**src/rtl/voxguard_pkg.sv**
```systemverilog
// Shared definitions for the voice RX deframer: sync word, seed length,
// checksum width and the deframer FSM encoding.
package voxguard_pkg;

    localparam logic [15:0] SYNC_WORD  = 16'hCAFE;
    localparam int          SEED_BYTES = 4;
    localparam int          CSUM_W     = 8;

    typedef enum logic [2:0] {
        ST_HUNT_HI,
        ST_HUNT_LO,
        ST_SEED,
        ST_PAY_HI,
        ST_PAY_LO,
        ST_CHECK
    } rx_state_e;

    function automatic logic [7:0] sat_add8(input logic [7:0] a, input logic [8:0] b);
        logic [9:0] s;
        s = {2'b00, a} + {1'b0, b};
        return (s > 10'd255) ? 8'hFF : s[7:0];
    endfunction

endpackage

```
**src/rtl/rx_word_fifo.sv**
```systemverilog
// 16-bit word FIFO with synchronous flush; a push into a full FIFO succeeds
// only when a pop happens in the same cycle.
module rx_word_fifo #(
    parameter int DEPTH = 8,
    localparam int AW = $clog2(DEPTH)
) (
    input  logic          clk,
    input  logic          rst_n,
    input  logic          push_i,
    input  logic [15:0]   data_i,
    input  logic          pop_i,
    input  logic          flush_i,
    output logic [15:0]   data_o,
    output logic          full_o,
    output logic          empty_o,
    output logic [AW:0]   count_o
);

    logic [15:0]   mem_q [DEPTH];
    logic [AW-1:0] wr_ptr_q, rd_ptr_q;
    logic [AW:0]   cnt_q;
    logic          do_push, do_pop;

    assign empty_o = (cnt_q == '0);
    assign full_o  = (cnt_q == (AW+1)'(DEPTH));
    assign count_o = cnt_q;
    assign data_o  = mem_q[rd_ptr_q];
    assign do_pop  = pop_i && !empty_o;
    assign do_push = push_i && (!full_o || do_pop);

    always_ff @(posedge clk or negedge rst_n) begin
        if (!rst_n) begin
            wr_ptr_q <= '0;
            rd_ptr_q <= '0;
            cnt_q    <= '0;
        end else if (flush_i) begin
            wr_ptr_q <= '0;
            rd_ptr_q <= '0;
            cnt_q    <= '0;
        end else begin
            if (do_push) wr_ptr_q <= wr_ptr_q + 1'b1;
            if (do_pop)  rd_ptr_q <= rd_ptr_q + 1'b1;
            cnt_q <= cnt_q + (AW+1)'(do_push) - (AW+1)'(do_pop);
        end
    end

    always_ff @(posedge clk) begin
        if (do_push && !flush_i) mem_q[wr_ptr_q] <= data_i;
    end

endmodule

```
**src/rtl/voice_rx_deframer.sv**
```systemverilog
// Hunts CAFE sync, captures the chaotic seed and reassembles ciphertext words
// into a FIFO. Define RX_CHECKSUM_EN to expect a trailing XOR checksum byte.
module voice_rx_deframer
    import voxguard_pkg::*;
#(
    parameter int PAYLOAD_WORDS  = 32,
    parameter int FIFO_DEPTH     = 8,
    parameter int TIMEOUT_CYCLES = 50000
) (
    input  logic        clk,
    input  logic        rst_n,
    input  logic [7:0]  rx_byte,
    input  logic        rx_byte_valid,
    output logic [15:0] payload_data,
    output logic        payload_valid,
    input  logic        payload_ready,
    output logic        next_key_en,
    output logic        sync_en,
    output logic [31:0] sync_state_out,
    output logic        locked,
    output logic        frame_done,
    output logic        frame_err,
    output logic [7:0]  drop_cnt
);

    localparam int WCW = $clog2(PAYLOAD_WORDS + 1);
    localparam int GW  = $clog2(TIMEOUT_CYCLES + 1);
    localparam int CW  = $clog2(FIFO_DEPTH) + 1;

    rx_state_e      state_q, state_d;
    logic [1:0]     seed_cnt_q, seed_cnt_d;
    logic [23:0]    seed_sh_q, seed_sh_d;
    logic [31:0]    sync_state_q, sync_state_d;
    logic           sync_en_q, sync_en_d, locked_q, locked_d;
    logic           frame_done_q, frame_done_d, frame_err_q, frame_err_d;
    logic [7:0]     hi_q, hi_d, drop_q, drop_d;
    logic [15:0]    word_q, word_d;
    logic           push_q, push_d;
    logic [WCW-1:0] word_cnt_q, word_cnt_d;
    logic [GW-1:0]  gap_q, gap_d;
`ifdef RX_CHECKSUM_EN
    logic [CSUM_W-1:0] csum_q, csum_d;
`endif

    logic          flush, pop, fifo_full, fifo_empty, hunting, timeout, push_drop;
    logic [CW-1:0] fifo_cnt, flush_drop;

    // Pops are held off while the new seed is being presented so the
    // keystream is re-seeded before any word consumes it.
    assign payload_valid  = !fifo_empty && !sync_en_q;
    assign pop            = payload_valid && payload_ready;
    assign next_key_en    = pop;
    assign sync_en        = sync_en_q;
    assign sync_state_out = sync_state_q;
    assign locked         = locked_q;
    assign frame_done     = frame_done_q;
    assign frame_err      = frame_err_q;
    assign drop_cnt       = drop_q;

    assign hunting    = (state_q == ST_HUNT_HI) || (state_q == ST_HUNT_LO);
    assign timeout    = !rx_byte_valid && !hunting && (gap_q == GW'(TIMEOUT_CYCLES - 1));
    assign push_drop  = push_q && fifo_full && !pop;
    assign flush_drop = flush ? (fifo_cnt - CW'(pop)) : '0;

    rx_word_fifo #(.DEPTH(FIFO_DEPTH)) u_fifo (
        .clk     (clk),
        .rst_n   (rst_n),
        .push_i  (push_q),
        .data_i  (word_q),
        .pop_i   (pop),
        .flush_i (flush),
        .data_o  (payload_data),
        .full_o  (fifo_full),
        .empty_o (fifo_empty),
        .count_o (fifo_cnt)
    );

    always_comb begin
        state_d      = state_q;
        seed_cnt_d   = seed_cnt_q;
        seed_sh_d    = seed_sh_q;
        sync_state_d = sync_state_q;
        sync_en_d    = 1'b0;
        locked_d     = locked_q;
        frame_done_d = 1'b0;
        frame_err_d  = 1'b0;
        hi_d         = hi_q;
        word_d       = word_q;
        push_d       = 1'b0;
        word_cnt_d   = word_cnt_q;
        flush        = 1'b0;
`ifdef RX_CHECKSUM_EN
        csum_d       = csum_q;
`endif
        gap_d  = (rx_byte_valid || hunting) ? '0 : gap_q + 1'b1;
        drop_d = sat_add8(drop_q, 9'(flush_drop) + 9'(push_drop));

        if (timeout) begin
            state_d     = ST_HUNT_HI;
            frame_err_d = 1'b1;
            locked_d    = 1'b0;
        end else if (rx_byte_valid) begin
            case (state_q)
                ST_HUNT_HI: if (rx_byte == SYNC_WORD[15:8]) state_d = ST_HUNT_LO;
                ST_HUNT_LO: begin
                    seed_cnt_d = '0;
                    if (rx_byte == SYNC_WORD[7:0])       state_d = ST_SEED;
                    else if (rx_byte != SYNC_WORD[15:8]) state_d = ST_HUNT_HI;
                end
                ST_SEED: begin
                    seed_sh_d  = {seed_sh_q[15:0], rx_byte};
                    seed_cnt_d = seed_cnt_q + 1'b1;
                    if (seed_cnt_q == 2'(SEED_BYTES - 1)) begin
                        sync_state_d = {seed_sh_q, rx_byte};
                        sync_en_d    = 1'b1;
                        locked_d     = 1'b1;
                        flush        = 1'b1;
                        word_cnt_d   = '0;
`ifdef RX_CHECKSUM_EN
                        csum_d       = '0;
`endif
                        state_d      = ST_PAY_HI;
                    end
                end
                ST_PAY_HI: begin
                    hi_d    = rx_byte;
`ifdef RX_CHECKSUM_EN
                    csum_d  = csum_q ^ rx_byte;
`endif
                    state_d = ST_PAY_LO;
                end
                ST_PAY_LO: begin
                    word_d     = {hi_q, rx_byte};
                    push_d     = 1'b1;
                    word_cnt_d = word_cnt_q + 1'b1;
`ifdef RX_CHECKSUM_EN
                    csum_d     = csum_q ^ rx_byte;
`endif
                    if (word_cnt_q == WCW'(PAYLOAD_WORDS - 1)) begin
`ifdef RX_CHECKSUM_EN
                        state_d      = ST_CHECK;
`else
                        state_d      = ST_HUNT_HI;
                        frame_done_d = 1'b1;
                        locked_d     = 1'b0;
`endif
                    end else begin
                        state_d = ST_PAY_HI;
                    end
                end
`ifdef RX_CHECKSUM_EN
                ST_CHECK: begin
                    frame_done_d = (rx_byte == csum_q);
                    frame_err_d  = (rx_byte != csum_q);
                    locked_d     = 1'b0;
                    state_d      = ST_HUNT_HI;
                end
`endif
                default: state_d = ST_HUNT_HI;
            endcase
        end
    end

    always_ff @(posedge clk or negedge rst_n) begin
        if (!rst_n) begin
            state_q      <= ST_HUNT_HI;
            seed_cnt_q   <= '0;
            seed_sh_q    <= '0;
            sync_state_q <= '0;
            sync_en_q    <= 1'b0;
            locked_q     <= 1'b0;
            frame_done_q <= 1'b0;
            frame_err_q  <= 1'b0;
            hi_q         <= '0;
            word_q       <= '0;
            push_q       <= 1'b0;
            word_cnt_q   <= '0;
            gap_q        <= '0;
            drop_q       <= '0;
`ifdef RX_CHECKSUM_EN
            csum_q       <= '0;
`endif
        end else begin
            state_q      <= state_d;
            seed_cnt_q   <= seed_cnt_d;
            seed_sh_q    <= seed_sh_d;
            sync_state_q <= sync_state_d;
            sync_en_q    <= sync_en_d;
            locked_q     <= locked_d;
            frame_done_q <= frame_done_d;
            frame_err_q  <= frame_err_d;
            hi_q         <= hi_d;
            word_q       <= word_d;
            push_q       <= push_d;
            word_cnt_q   <= word_cnt_d;
            gap_q        <= gap_d;
            drop_q       <= drop_d;
`ifdef RX_CHECKSUM_EN
            csum_q       <= csum_d;
`endif
        end
    end

endmodule

```
**config.mk**
```make
export PLATFORM = asap7
export DESIGN_NAME = voice_rx_deframer
export DESIGN_NICKNAME = d
export VERILOG_FILES = /design/src/rtl/voxguard_pkg.sv /design/src/rtl/rx_word_fifo.sv /design/src/rtl/voice_rx_deframer.sv
export SDC_FILE = /design/constraint.sdc
export NUM_CORES = 1
export LEC_CHECK = 0
export CAP_MARGIN = 20
export CORE_MARGIN = 1.2
export CORE_UTILIZATION = 55
export CORNER = WC
export CTS_CLUSTER_SIZE = 30
export DETAILED_ROUTE_END_ITERATION = 6
export DONT_BUFFER_PORTS = 1
export PLACE_DENSITY_LB_ADDON = 0.08
export SYNTH_ARGS = -nofsm -noshare
export SYNTH_HDL_FRONTEND = slang
export SYNTH_SLANG_ARGS = --single-unit
```
**constraint.sdc**
```tcl
# times in ps, capacitances in fF
create_clock -name clk -period 1990 [get_ports clk]
set_clock_uncertainty 5 [all_clocks]
set_input_delay 199 -clock clk [delete_from_list [all_inputs] [get_ports clk]]
set_output_delay 199 -clock clk [all_outputs]
set_load 2 [all_outputs]
```
Word-level counts from Yosys, hierarchy flattened:

Memory sizes are Yosys's and may differ from the RTL's.
Index checks and enable logic that the tools add are counted.

* bits in registers: 130
* bits in writable memories: 128
* input port bits: 12
* output and inout port bits: 62
* logic and storage cells: 119
* memories: 1

Memories
* u_fifo.mem_q: words 8, bits a word 16, read ports 1, clocked after Yosys merged registers in 0, write ports 1, line rx_word_fifo.sv:19 `logic [15:0] mem_q [DEPTH];`

* add/sub/neg operators: 10
* order comparisons: 1
* equality and inequality tests: 16
* multiplexer cells: 38
* bitwise logic cells: 1
* reduce and logical (&&, ||, !) cells: 35

Operators by type and width (count)
* two-way mux 3 bit: 10
* two-way mux 1 bit: 18
* adder 16 x 1 -> 16 bit, second input constant: 1
* equality test 16 bit, second input constant: 1
* equality test 8 bit, second input constant: 2
* two-way mux 16 bit: 1
* AND reduction 4 bit: 4
* case mux 3 bit (5 select lines): 1
* case mux 6 bit (2 select lines): 1
* AND reduction 3 bit: 4
* nonzero test 2 bit: 5
* adder 8 x 5 -> 9 bit: 1
* > comparator 9 x 8 -> 1 bit, second input constant: 1
* logical AND 1 bit: 9
* two-way mux 4 bit: 2
* two-way mux 8 bit: 1
* != test 8 bit, second input constant: 1
* subtractor 4 x 1 -> 4 bit: 2
* logical NOT 1 bit: 7
* adder 3 x 1 -> 3 bit, second input constant: 2
* adder 6 x 1 -> 6 bit, second input constant: 1
* equality test 3 x 2 -> 1 bit, second input constant: 2
* equality test 6 x 5 -> 1 bit, second input constant: 1
* two-way mux 6 bit: 1
* other kinds (19): 22

Longest topological paths before layout:

Gate-level depths: netlist (run 1).

* word-level depth: 11
* depth in mapped cells: 17
* mapped depth without buffers: 13

By module:

A second synthesis (run 1) with hierarchy kept.

* cell total of the unflattened synthesis: 1388
* area, all modules: 184.714 µm²

By module, submodules not included
* rx_word_fifo: times used 1, cells an instance 839, area each 102.570 µm², sequential area each 41.116 µm²
* voice_rx_deframer: times used 1, cells an instance 549, area each 82.144 µm², sequential area each 45.490 µm²

Least setup slack after synthesis (run 1):

No wires, ideal clock.

* path kind: input -> register
* from: input port rx_byte_valid
* to: register drop_q[1], in the netlist drop_cnt[1]
* library setup time: 39.5 ps
* arrival: 894.9 ps
* required time: 1945.5 ps
* slack: 1050.5 ps
* stages on the path: 17
* path buffers: 5
* path through: BUFx6f INVx2 OR5x1 INVx1 BUFx2 BUFx2 NAND2x1 FAx1 INVx1 AO31x2 OA31x2 AO31x2 OA211x2 BUFx6f OR3x1 BUFx6f NAND2x2

* word-level cells in the longest chain between the ends: 9
* elaborated cells between the ends (all ways): 10
* those cells by class: add/sub: 2; order compare: 1; mux: 4; reduce/logical: 3

RTL lines
* from (decl): line voice_rx_deframer.sv:13 `input logic rx_byte_valid,`
* logical NOT 1 bit: line voice_rx_deframer.sv:61 `assign timeout = !rx_byte_valid && !hunting && (gap_q == GW'(TIMEOUT_CYCLES - 1));`
* logical AND 1 bit (2 in series): line voice_rx_deframer.sv:61
* two-way mux 1 bit *: line voice_rx_deframer.sv:98 `if (timeout) begin`
* named net flush: line voice_rx_deframer.sv:45 `logic flush, pop, fifo_full, fifo_empty, hunting, timeout, push_drop;`
* two-way mux 4 bit *: line voice_rx_deframer.sv:63 `assign flush_drop = flush ? (fifo_cnt - CW'(pop)) : '0;`
* adder 4 x 1 -> 5 bit *: line voice_rx_deframer.sv:96 `drop_d = sat_add8(drop_q, 9'(flush_drop) + 9'(push_drop));`
* adder 8 x 5 -> 9 bit *: line voxguard_pkg.sv:20 `s = {2'b00, a} + {1'b0, b};`
* > comparator 9 x 8 -> 1 bit: line voxguard_pkg.sv:21 `return (s > 10'd255) ? 8'hFF : s[7:0];`
* two-way mux 8 bit *: line voxguard_pkg.sv:21
* named net drop_d[1]: line voice_rx_deframer.sv:36 `logic [7:0] hi_q, hi_d, drop_q, drop_d;`
* to (signal assigned): line voice_rx_deframer.sv:197 `drop_q <= drop_d;`
* to (decl): line voice_rx_deframer.sv:36

Mark *: on every way through the listed nets, which the timed path passes. The rest lies on a longest branch.
A chain may end at the register's enable or synchronous reset.

Worst setup path after layout (run 1):

* from: register state_q[2]
* to: register drop_q[2], in the netlist drop_cnt[2]

* word-level cells in the longest chain between the ends: 11
* elaborated cells between the ends (all ways): 15
* those cells by class: add/sub: 2; order compare: 1; eq/ne: 2; mux: 5; reduce/logical: 5

RTL lines
* from (decl): line voice_rx_deframer.sv:30 `rx_state_e state_q, state_d;`
* from (signal assigned): line voice_rx_deframer.sv:184 `state_q <= state_d;`
* equality test 3 x 1 -> 1 bit / logical NOT 3 bit (equally long branches): line voice_rx_deframer.sv:60 `assign hunting = (state_q == ST_HUNT_HI) || (state_q == ST_HUNT_LO);`
* logical OR 1 bit: line voice_rx_deframer.sv:60
* logical NOT 1 bit: line voice_rx_deframer.sv:61
* logical AND 1 bit (2 in series): line voice_rx_deframer.sv:61
* two-way mux 1 bit *: line voice_rx_deframer.sv:98
* two-way mux 4 bit *: line voice_rx_deframer.sv:63
* adder 4 x 1 -> 5 bit *: line voice_rx_deframer.sv:96
* adder 8 x 5 -> 9 bit *: line voxguard_pkg.sv:20
* > comparator 9 x 8 -> 1 bit: line voxguard_pkg.sv:21
* two-way mux 8 bit *: line voxguard_pkg.sv:21
* named net drop_d[2]: line voice_rx_deframer.sv:36

Marked as above.

==> results of run 1 <==
==> synthesized netlist by cell type (3+ instances only) <==
cell,count,area [sq um]
OA211x2,51,5.95
XNOR2x2,13,2.08
BUFx6f,3,0.437
DFFHQNx1,128,37.3
OA21x2,119,12.1
AND2x2,103,9.01
AND3x1,41,3.59
NAND2x1,168,14.7
FAx1,3,0.612
AO21x1,65,5.69
OAI21x1,7,0.816
OR2x2,11,0.962
OR4x1,6,0.612
NAND2x2,4,0.583
INVx1,138,6.04
DFFASRHQNx1,130,49.3
OR3x1,38,3.32
AOI21x1,91,10.6
XOR2x2,4,0.642
AND5x1,6,0.700
AND4x1,9,0.919
NOR2x1,42,3.67
OR5x1,4,0.467
BUFx2,87,6.34
==> through the flow <==
stage	instances	setup WS, ps	cell area, sq um
6_report	1528	1026	190
5_1_grt	1528	993	190
4_1_cts	1528	1027	190
3_5_place_dp	1472	989	183
3_3_place_gp	1472	997	183
2_1_floorplan	1416	1051	184
==> worst max-delay path: stages (launching register included) <==
cell,delay [ps]
DFFASRHQNx1,132
INVx1,48
OR5x1,67
BUFx2,83
INVx3,108
NAND2x1,41
FAx1,74
INVx1,41
AO31x2,40
OA31x2,37
AO31x2,32
OA211x2,71
OR3x1,96
NAND2x2,35
==> per-layer routing <==
metal / wire length (microns) / track usage (%) / share of wire (%) / vias to the layer above
M1: - / - / - / 4229
M2: 1270 / 21.9 / 40 / 6032
M3: 1610 / 19.4 / 50 / 452
M4: 264 / 2.54 / 8.2 / 81
M5: 67 / 1.39 / 2.1 / 0
M6: 0 / 0 / 0 / 0
M7: 0 / 0 / 0 / -
==> power by group through the flow <==
stage | Sequential (mW) | Clock, mW | Combinational [mW]
2_1_floorplan | 0.193 | 0 | 0.147
3_3_place_gp | 0.206 | 0 | 0.148
3_5_place_dp | 0.206 | 0 | 0.149
4_1_cts | 0.203 | 0.0966 | 0.150
5_1_grt | 0.205 | 0.101 | 0.157
6_report | 0.202 | 0.0954 | 0.148
==> sequential cells by signal (all words and copies together), names as in the netlist <==
| name | count |
|---|---|
| locked | 1 |
| push_q | 1 |
| seed_cnt_q | 2 |
| sync_en | 1 |
| u_fifo.rd_ptr_q | 3 |
| hi_q | 8 |
| word_q | 16 |
| word_cnt_q | 6 |
| u_fifo.count_o | 4 |
| sync_state_out | 32 |
| gap_q | 16 |
| drop_cnt | 8 |
| frame_done | 1 |
| state_q | 3 |
| seed_sh_q | 24 |
| u_fifo.wr_ptr_q | 3 |
| u_fifo.mem_q | 128 |
| frame_err | 1 |
==> layout by cell type, fill, tap and decap left out, types with 6 or more instances in the layout <==
cell type	instances
DFFHQNx1	128
AOI21x1	91
OAI21x1	7
NAND2x1	168
AO21x1	65
OR3x1	38
DFFASRHQNx1	130
OR4x1	6
TIEHIx1	130
BUFx4f	8
OA211x2	51
AND2x2	103
NOR2x1	42
XNOR2x2	13
AND5x1	6
AND3x1	41
OR2x2	11
BUFx2	20
BUFx4	7
OA21x2	119
AND4x1	9
INVx1	140
BUFx8	28
==> worst min-delay path by stage <==
stage,end,slack [ps],cells past startpoint
2_1_floorplan,u_fifo.mem_q[0][10],72,1
3_5_place_dp,u_fifo.mem_q[0][1],74,1
3_3_place_gp,u_fifo.mem_q[0][3],73,1
6_report,gap_q[4],21,0
5_1_grt,word_q[10],8,0
4_1_cts,gap_q[0],21,0
==> logic make-up (layout without fill, tap and decap cells) <==
kind of cell,after synthesis,after routing,share of synthesized area (%)
compound gates,340,340,20.4
fa+ha+maj,5,5,0.489
buf+inv,231,211,7.30
flops,258,258,48.4
xor+xnor,17,17,1.52
other cells,1,130,0.0245
simple gates,435,435,21.8
==> area by class of cell <==
type                    instances  area (sq um)  share of cell area, %
multi-input cells             797          79.1                   41.6
well taps                     132          3.85                   2.02
tie cells                     130          5.69                   2.99
flip-flops and latches        258          86.6                   45.5
inverters                     139          6.14                   3.23
clock buffers                  51          7.39                   3.89
repair buffers                 16          1.22                  0.644
clock inverters                 5         0.248                  0.130
==> key figures, run 1 <==
Worst setup path
  • CP Launch Point: state_q[2]
  • Worst Setup End Kind: flop
  • Crit path kind: reg2reg
  • RR Startpoint: state_q[2]
  • Reg2Reg Depth: 13
  • CP Launch Type: flop
  • R2R Setup Slk: 1026 ps
  • CP Capture Point: drop_cnt[2]
  • Reg2reg end: drop_cnt[2]
  • Required time of the worst setup path: 2091 ps
  • CP Max Fanout: 34
  • Arrival time of the worst setup path: 1065 ps

Power and ir drop
  • Comb pwr share: 33.2%
  • Sequential Power Share: 45.4%
  • LEAKAGE: 2030 nW
  • Clock Power Share: 21.4%
  • Total power: 0.446 mW
  • Pwr per Cell Area: 2340 nW/um^2
  • P_sw: 0.146 mW
  • Peak VDD IR: 0.650 mV
  • Sw frac: 32.7%
  • Int Pwr: 0.298 mW

Clock network
  • Num CTS Buffers: 31
  • Buffer count from post-CTS setup fixing: 0
  • Post_cts resized: 0
  • CTS sink cnt: 258
  • CTS tree: built
  • Clock Latency Late Sink: 148 ps
  • Hold-fix buffers, CTS: 0
  • Max clock buf depth: 3
  • Reg clk slew, reported paths: 24 ps
  • Clock Tree Root: BUFx4
  • CTS HTree Levels: 1

Die
  • Row count: 66
  • Initial core utilization: 55.8%
  • Die area: 417 sq um
  • Core box area: 320 sq um
  • Die X: 20.4 microns
  • Die height: 20.4 microns
  • IO Pins: 74

Detailed routing
  • WL per Instance: 2.10 microns
  • DR vias: 10794
  • Vias/cell: 7.06
  • ANT nets after route: 0
  • Drt total wl: 3210 microns
  • TritonRoute pass-1 iters: 4
  • DR iter-0 viols: 212
  • Remaining DRCs: 0

Synthesis
  • Synth cell types: 35
  • Syn Inst Count: 1287
  • Seq/Total Area, Yosys: 48.4%
  • Async S/R FF share, synth: 50.4%
  • Yosys synthesis warning count: 1
  • Mapped cell area: 179 sq um
  • Syn Area/Cell: 0.139 sq um
  • Synthesized flop and latch total: 258
  • Top_reg_cell synth: DFFASRHQNx1

Global routing
  • All-Layer GR Usage: 9.29%
  • GR Overflow Total: 0
  • Vias in the first global route: 9549
  • Largest net degree at the start of global routing: 131
  • First-pass GRT wire length: 5050 microns

Flow run
  • Max-cap viol count: 0

STA
  • Setup TNS: 0 ps
  • Fin. Hold Viols: 0
  • Slew Viols, Final: 0
  • Slew @ Worst Pin: 280 ps
  • Slew margin rel.: 12.5%
  • Period Utilization, post-route: 48.4%
  • RSZ-0062 raised after global routing: no
  • Crit path time final: 964 ps
  • Peak Freq: 1.04 GHz
  • Final setup vio count: 0
  • Hold WS: 21.2 ps

Layout
  • Area grow syn2layout: 6.40%
  • Share of cells above drive strength 1: 27.3%
  • ANT cells: 0
  • Fin nets: 1388
  • Post-layout util: 59.4%
  • Fillers: 1719

Placement
  • Post-DP HPWL: 2060 microns
  • Final GP Congestion: 0.532
  • Port Buf Inserts: 0

Status
  • Status: completed

Worst hold path
  • Worst min path class: in2async
Note: power is estimated with default switching activity, not from simulation.
==> run 2: changes to the inputs <==
clock period = 990 ps   (was 1990 ps; I/O delays follow)
==> run 2 against run 1 <==
Against the previous run:
- sequential cell count is the same
- clock power up 100%
- wire length is 4.2% higher
- first-iteration DRC count is 41% higher
- fmax is 16% higher
- via count rose by 4.2%
==> key figures, run 2 (synthesis results as in run 1) <==
Die
  • Die height: 20.4 microns
  • Die area: 417 sq um
  • Core box area: 320 sq um
  • Initial core utilization: 55.8%
  • Die X: 20.4 microns
  • IO Pins: 74
  • Row count: 66

Layout
  • Storage cell area: 86.6 sq um
  • Post-layout util: 60.4%
  • Share of cells above drive strength 1: 29.0%
  • Post-route insts no fill: 1562
  • Fillers: 1723
  • Area grow syn2layout: 8.24%
  • Most flops, register: u_fifo.mem_q
  • Flip-flop count of the largest register after layout: 128
  • Highest-count cells in the layout ignoring fill and taps: NAND2x1, INVx1, DFFASRHQNx1, TIEHIx1, DFFHQNx1
  • Area occupied by multi-input gates: 79.1 sq um
  • Commonest non-fill, non-tap cell in the layout: NAND2x1
  • Fin nets: 1421
  • ANT cells: 0

Detailed routing
  • WL per Instance: 2.14 microns
  • ANT nets after route: 0
  • Remaining DRCs: 0
  • DR vias: 11246
  • TritonRoute pass-1 iters: 4
  • Vias/cell: 7.20
  • DR iter-0 viols: 299
  • Drt total wl: 3350 microns

STA
  • Final setup vio count: 0
  • Setup TNS: 0 ps
  • Slew margin rel.: 21.2%
  • RSZ-0062 raised after global routing: no
  • Period Utilization, post-route: 83.6%
  • Slew Viols, Final: 0
  • Crit path time final: 828 ps
  • Peak Freq: 1.21 GHz
  • Slew @ Worst Pin: 252 ps
  • Fin. Hold Viols: 0

Clock network
  • Buffer count from post-CTS setup fixing: 0
  • CTS sink cnt: 258
  • Clock Tree Root: BUFx4
  • Max clock buf depth: 3
  • Reg clk slew, reported paths: 23 ps
  • CTS tree: built
  • CTS HTree Levels: 1
  • Hold-fix buffers, CTS: 27
  • Num CTS Buffers: 31
  • Clock Latency Late Sink: 148 ps

Global routing
  • First-pass GRT wire length: 5250 microns
  • All-Layer GR Usage: 9.67%
  • GR Overflow Total: 0
  • Vias in the first global route: 9904
  • Largest net degree at the start of global routing: 131

Worst setup path
  • Crit path kind: reg2reg
  • CP max-delay cell: DFFASRHQNx1
  • Worst Setup End Kind: flop
  • CP Launch Type: flop
  • Crit path cell chain: AND4x1 -> OR2x2 -> INVx1 -> XNOR2x2 -> NAND2x1 -> FAx1 -> INVx1 -> AO31x2 -> OA31x2 -> AO31x2 -> OA211x2 -> OR3x1 -> NAND2x2
  • Required time of the worst setup path: 1098 ps
  • Arrival time of the worst setup path: 935 ps
  • CP Max Fanout: 8
  • Crit-path max cell delay: 129 ps

Power and ir drop
  • Pwr per Cell Area: 4680 nW/um^2
  • P_sw: 0.299 mW
  • Sw frac: 33.0%
  • Sequential Power Share: 45.1%
  • Int Pwr: 0.605 mW
  • Comb pwr share: 33.6%
  • Peak VDD IR: 1.76 mV
  • LEAKAGE: 2090 nW
  • Clock Power Share: 21.3%

Placement
  • Post-DP HPWL: 2130 microns
  • Port Buf Inserts: 0
  • Final GP Congestion: 0.538
  • Dpl cells: 1474

Worst hold path
  • Worst min path class: in2reg

Status
  • Status: completed

Flow run
  • Max-cap viol count: 0
## run 2: per-layer routing
| metal | track usage [%] | wire length [microns] |
|---|---|---|
| M7 | 0 | 0 |
| M3 | 19.3 | 1630 |
| M4 | 2.21 | 310 |
| M2 | 24.4 | 1350 |
| M5 | 1.33 | 58 |
| M6 | 0 | 0 |
## run 2: final cells by class
type                       instances  area share (%)
sequential                       258            44.7
multi-input combinational        797            40.9
clock buffer                      54            3.93
inverter                         139            3.16
tie                              130            2.94
timing repair buffer              49            2.29
tap                              132            1.99
clock inverter                     3          0.0678
## run 2: per-stage QoR
step | hold WS (ps) | worst slack (ps) | instance area (sq um) | power [mW]
CTS | 5.20 | 162 | 193 | 0.909
global placement | 73.5 | 173 | 183 | 0.709
global route | 2.80 | 138 | 194 | 0.939
finish | 11.1 | 162 | 194 | 0.906
floorplan | 65.8 | 140 | 184 | 0.682
detailed placement | 74.4 | 163 | 183 | 0.712
## run 2: worst max-delay path: cells and delay by family (launching register included)
family,cells,cell delay [ps]
flip-flops,1,129
AND/OR/NAND/NOR,5,286
XOR/XNOR,1,57
buffers and inverters,2,66
AO/OA/AOI/OAI,4,179
adder cells (fa/ha/maj),1,70
## run 2: power groups by stage
stage / combinational (mW) / clock [mW] / sequential (mW)
floorplan: 0.295 / 0 / 0.387
finish: 0.305 / 0.193 / 0.408
detailed placement: 0.296 / 0 / 0.416
global placement: 0.294 / 0 / 0.415
global route: 0.322 / 0.204 / 0.414
CTS: 0.305 / 0.195 / 0.409
## run 2: final timing paths
path,from,endpoint,slack [ps],cells after the start
worst min register to register,u_fifo.mem_q[0][6],u_fifo.mem_q[0][6],74,1
worst max register to register,u_fifo.count_o[0],drop_cnt[3],162,13
min in group asynchronous,rst_n,gap_q[1],22,4
worst min-delay path,payload_ready,u_fifo.rd_ptr_q[0],11,4
max in group asynchronous,rst_n,sync_state_out[17],750,6
worst max-delay path,u_fifo.count_o[0],drop_cnt[3],162,13
==> run 3: changes to the inputs <==
clock period = 670 ps   (was 990 ps; I/O delays follow)
==> run 3 against run 2 <==
Against the previous run:
- core utilization up 1.3 points
- highest routed layer unchanged
- sequential cell count unchanged
- critical path depth down 1
- sequential power up 46%
- setup slack worse by 150 ps
- combinational power up 57%
- largest power group unchanged
- global-route usage about the same
- fmax up 27%
- register-to-register slack worse by 150 ps
- total power up 53%
- die area unchanged
- via count about the same
- critical endpoint is now drop_cnt[2]
==> key figures, run 3 (synthesis results as in run 1) <==
Layout
  • Share of cells above drive strength 1: 31.2%
  • Area grow syn2layout: 10.5%
  • Most flops, register: u_fifo.mem_q
  • ANT cells: 0
  • Fin nets: 1463
  • Commonest non-fill, non-tap cell in the layout: NAND2x1
  • Flip-flop count of the largest register after layout: 128
  • Highest-count cells in the layout ignoring fill and taps: NAND2x1, INVx1, DFFASRHQNx1, TIEHIx1, DFFHQNx1
  • Fillers: 1682

Power and ir drop
  • Pwr per Cell Area: 7010 nW/um^2
  • Comb pwr share: 34.6%
  • Sequential Power Share: 42.9%
  • Clock Power Share: 22.5%
  • Total power: 1.38 mW
  • P_sw: 0.450 mW
  • Int Pwr: 0.933 mW
  • Sw frac: 32.5%
  • LEAKAGE: 2170 nW
  • Peak VDD IR: 1.78 mV

Flow run
  • Max-cap viol count: 0

STA
  • Final setup vio count: 0
  • Period Utilization, post-route: 97.6%
  • Slew Viols, Final: 0
  • Slew margin rel.: 22.1%
  • Slew @ Worst Pin: 249 ps
  • Setup TNS: 0 ps
  • Peak Freq: 1.53 GHz
  • Crit path time final: 654 ps
  • Hold WS: 6.99 ps
  • Fin. Hold Viols: 0

Worst setup path
  • Reg2Reg Depth: 12
  • Crit path kind: reg2reg
  • R2R Setup Slk: 16 ps
  • CP Max Fanout: 5
  • RR Startpoint: seed_cnt_q[1]
  • Reg2reg end: drop_cnt[2]
  • CP Launch Type: flop
  • Required time of the worst setup path: 762 ps
  • Worst Setup End Kind: flop
  • Arrival time of the worst setup path: 746 ps

Clock network
  • Reg clk slew, reported paths: 22 ps
  • CTS HTree Levels: 2
  • Clock Latency Late Sink: 137 ps
  • Max clock buf depth: 3
  • CTS tree: built
  • CTS sink cnt: 258
  • Clock Tree Root: BUFx4
  • Num CTS Buffers: 34

Detailed routing
  • WL per Instance: 2.07 microns
  • DR WL M3: 1620 microns
  • Wl on M2: 1320 microns
  • TritonRoute pass-1 iters: 4
  • Vias/cell: 7.04
  • DR vias: 11256
  • Top layer in use: M5
  • Remaining DRCs: 0
  • Drt total wl: 3310 microns
  • M4 routed WL: 309 microns
  • ANT nets after route: 0
  • DR iter-0 viols: 257

Die
  • Core box area: 320 sq um
  • Row count: 66
  • Die area: 417 sq um
  • Die X: 20.4 microns
  • Initial core utilization: 55.8%
  • Die height: 20.4 microns
  • IO Pins: 74

Global routing
  • Vias in the first global route: 10176
  • All-Layer GR Usage: 9.64%
  • GR Overflow Total: 0
  • Largest net degree at the start of global routing: 121
  • First-pass GRT wire length: 5260 microns

Placement
  • Post-DP HPWL: 2070 microns
  • Final GP Congestion: 0.550
  • Port Buf Inserts: 0

Status
  • Status: completed

Worst hold path
  • Worst min path class: in2async
==> run 3: cell types whose count changed in the layout (fill, tap and decap cells not counted), sizes merged <==
cell	previous run	this run
BUF	103	141
INV	142	140
==> run 3: what timing repair did <==
action | CTS | global route
hold buffers | 39 | 0
endpoints found under the setup margin | 5 | 13
setup buffers | 0 | 9
cloned | 0 | 0
pin swaps | 0 | 8
endpoints found under the hold margin | 195 | 0
==> run 3: power groups by stage <==
stage,combinational (mW),clock (mW),sequential (mW)
detailed placement,0.454,0,0.607
global route,0.506,0.327,0.601
global placement,0.452,0,0.607
floorplan,0.436,0,0.572
CTS,0.469,0.314,0.598
finish,0.479,0.312,0.594
==> run 3: worst max-delay path by stage <==
stage,startpoint,end,slack [ps]
after global routing,u_fifo.count_o[0],drop_cnt[1],-0.4
after floorplan,seed_cnt_q[1],drop_cnt[1],-103
final,seed_cnt_q[1],drop_cnt[2],16
after CTS,seed_cnt_q[1],drop_cnt[3],4
after global placement,seed_cnt_q[1],drop_cnt[4],2
after detailed placement,seed_cnt_q[1],drop_cnt[3],-6
==> run 3: metrics by stage <==
step / setup WS [ps] / std cells / cell area, sq um / utilization [%]
after floorplan: -103 / 1416 / 185 / -
final: 15.8 / 1598 / 198 / 61.7
after global placement: 2.46 / 1494 / 185 / 57.6
after CTS: 4.28 / 1587 / 196 / 61.2
after detailed placement: -5.62 / 1494 / 185 / 57.6
after global routing: -0.426 / 1598 / 198 / 61.7
==> run 3: metal layers <==
layer  global-route usage, %  up-vias
M1                         -     4374
M2                      23.6     6276
M3                      19.3      523
M4                      2.78       83
M5                      1.53        0
M6                         0        0
M7                         0        -
==> run 3: area by class of cell <==
cell class	count	area [sq um]	area share, %
clock buffer	53	8.35	4.23
clock inverter	1	0.102	0.0516
inverter	139	6.14	3.11
multi-input combinational	797	79.2	40.1
sequential	258	86.6	43.8
tap	132	3.85	1.95
tie	130	5.69	2.88
timing repair buffer	88	7.71	3.90
==> run 3: worst max-delay path: stages, from the launching register on <==
cell and delay (ps):
DFFASRHQNx1 93, OR2x2 47, OR5x1 81, INVx3 27
NAND2x2 17, FAx1 39, INVx1 32, AO31x2 37
OA31x2 37, AO31x2 32, OA211x2 56, OR3x2 84
NAND2x2 29
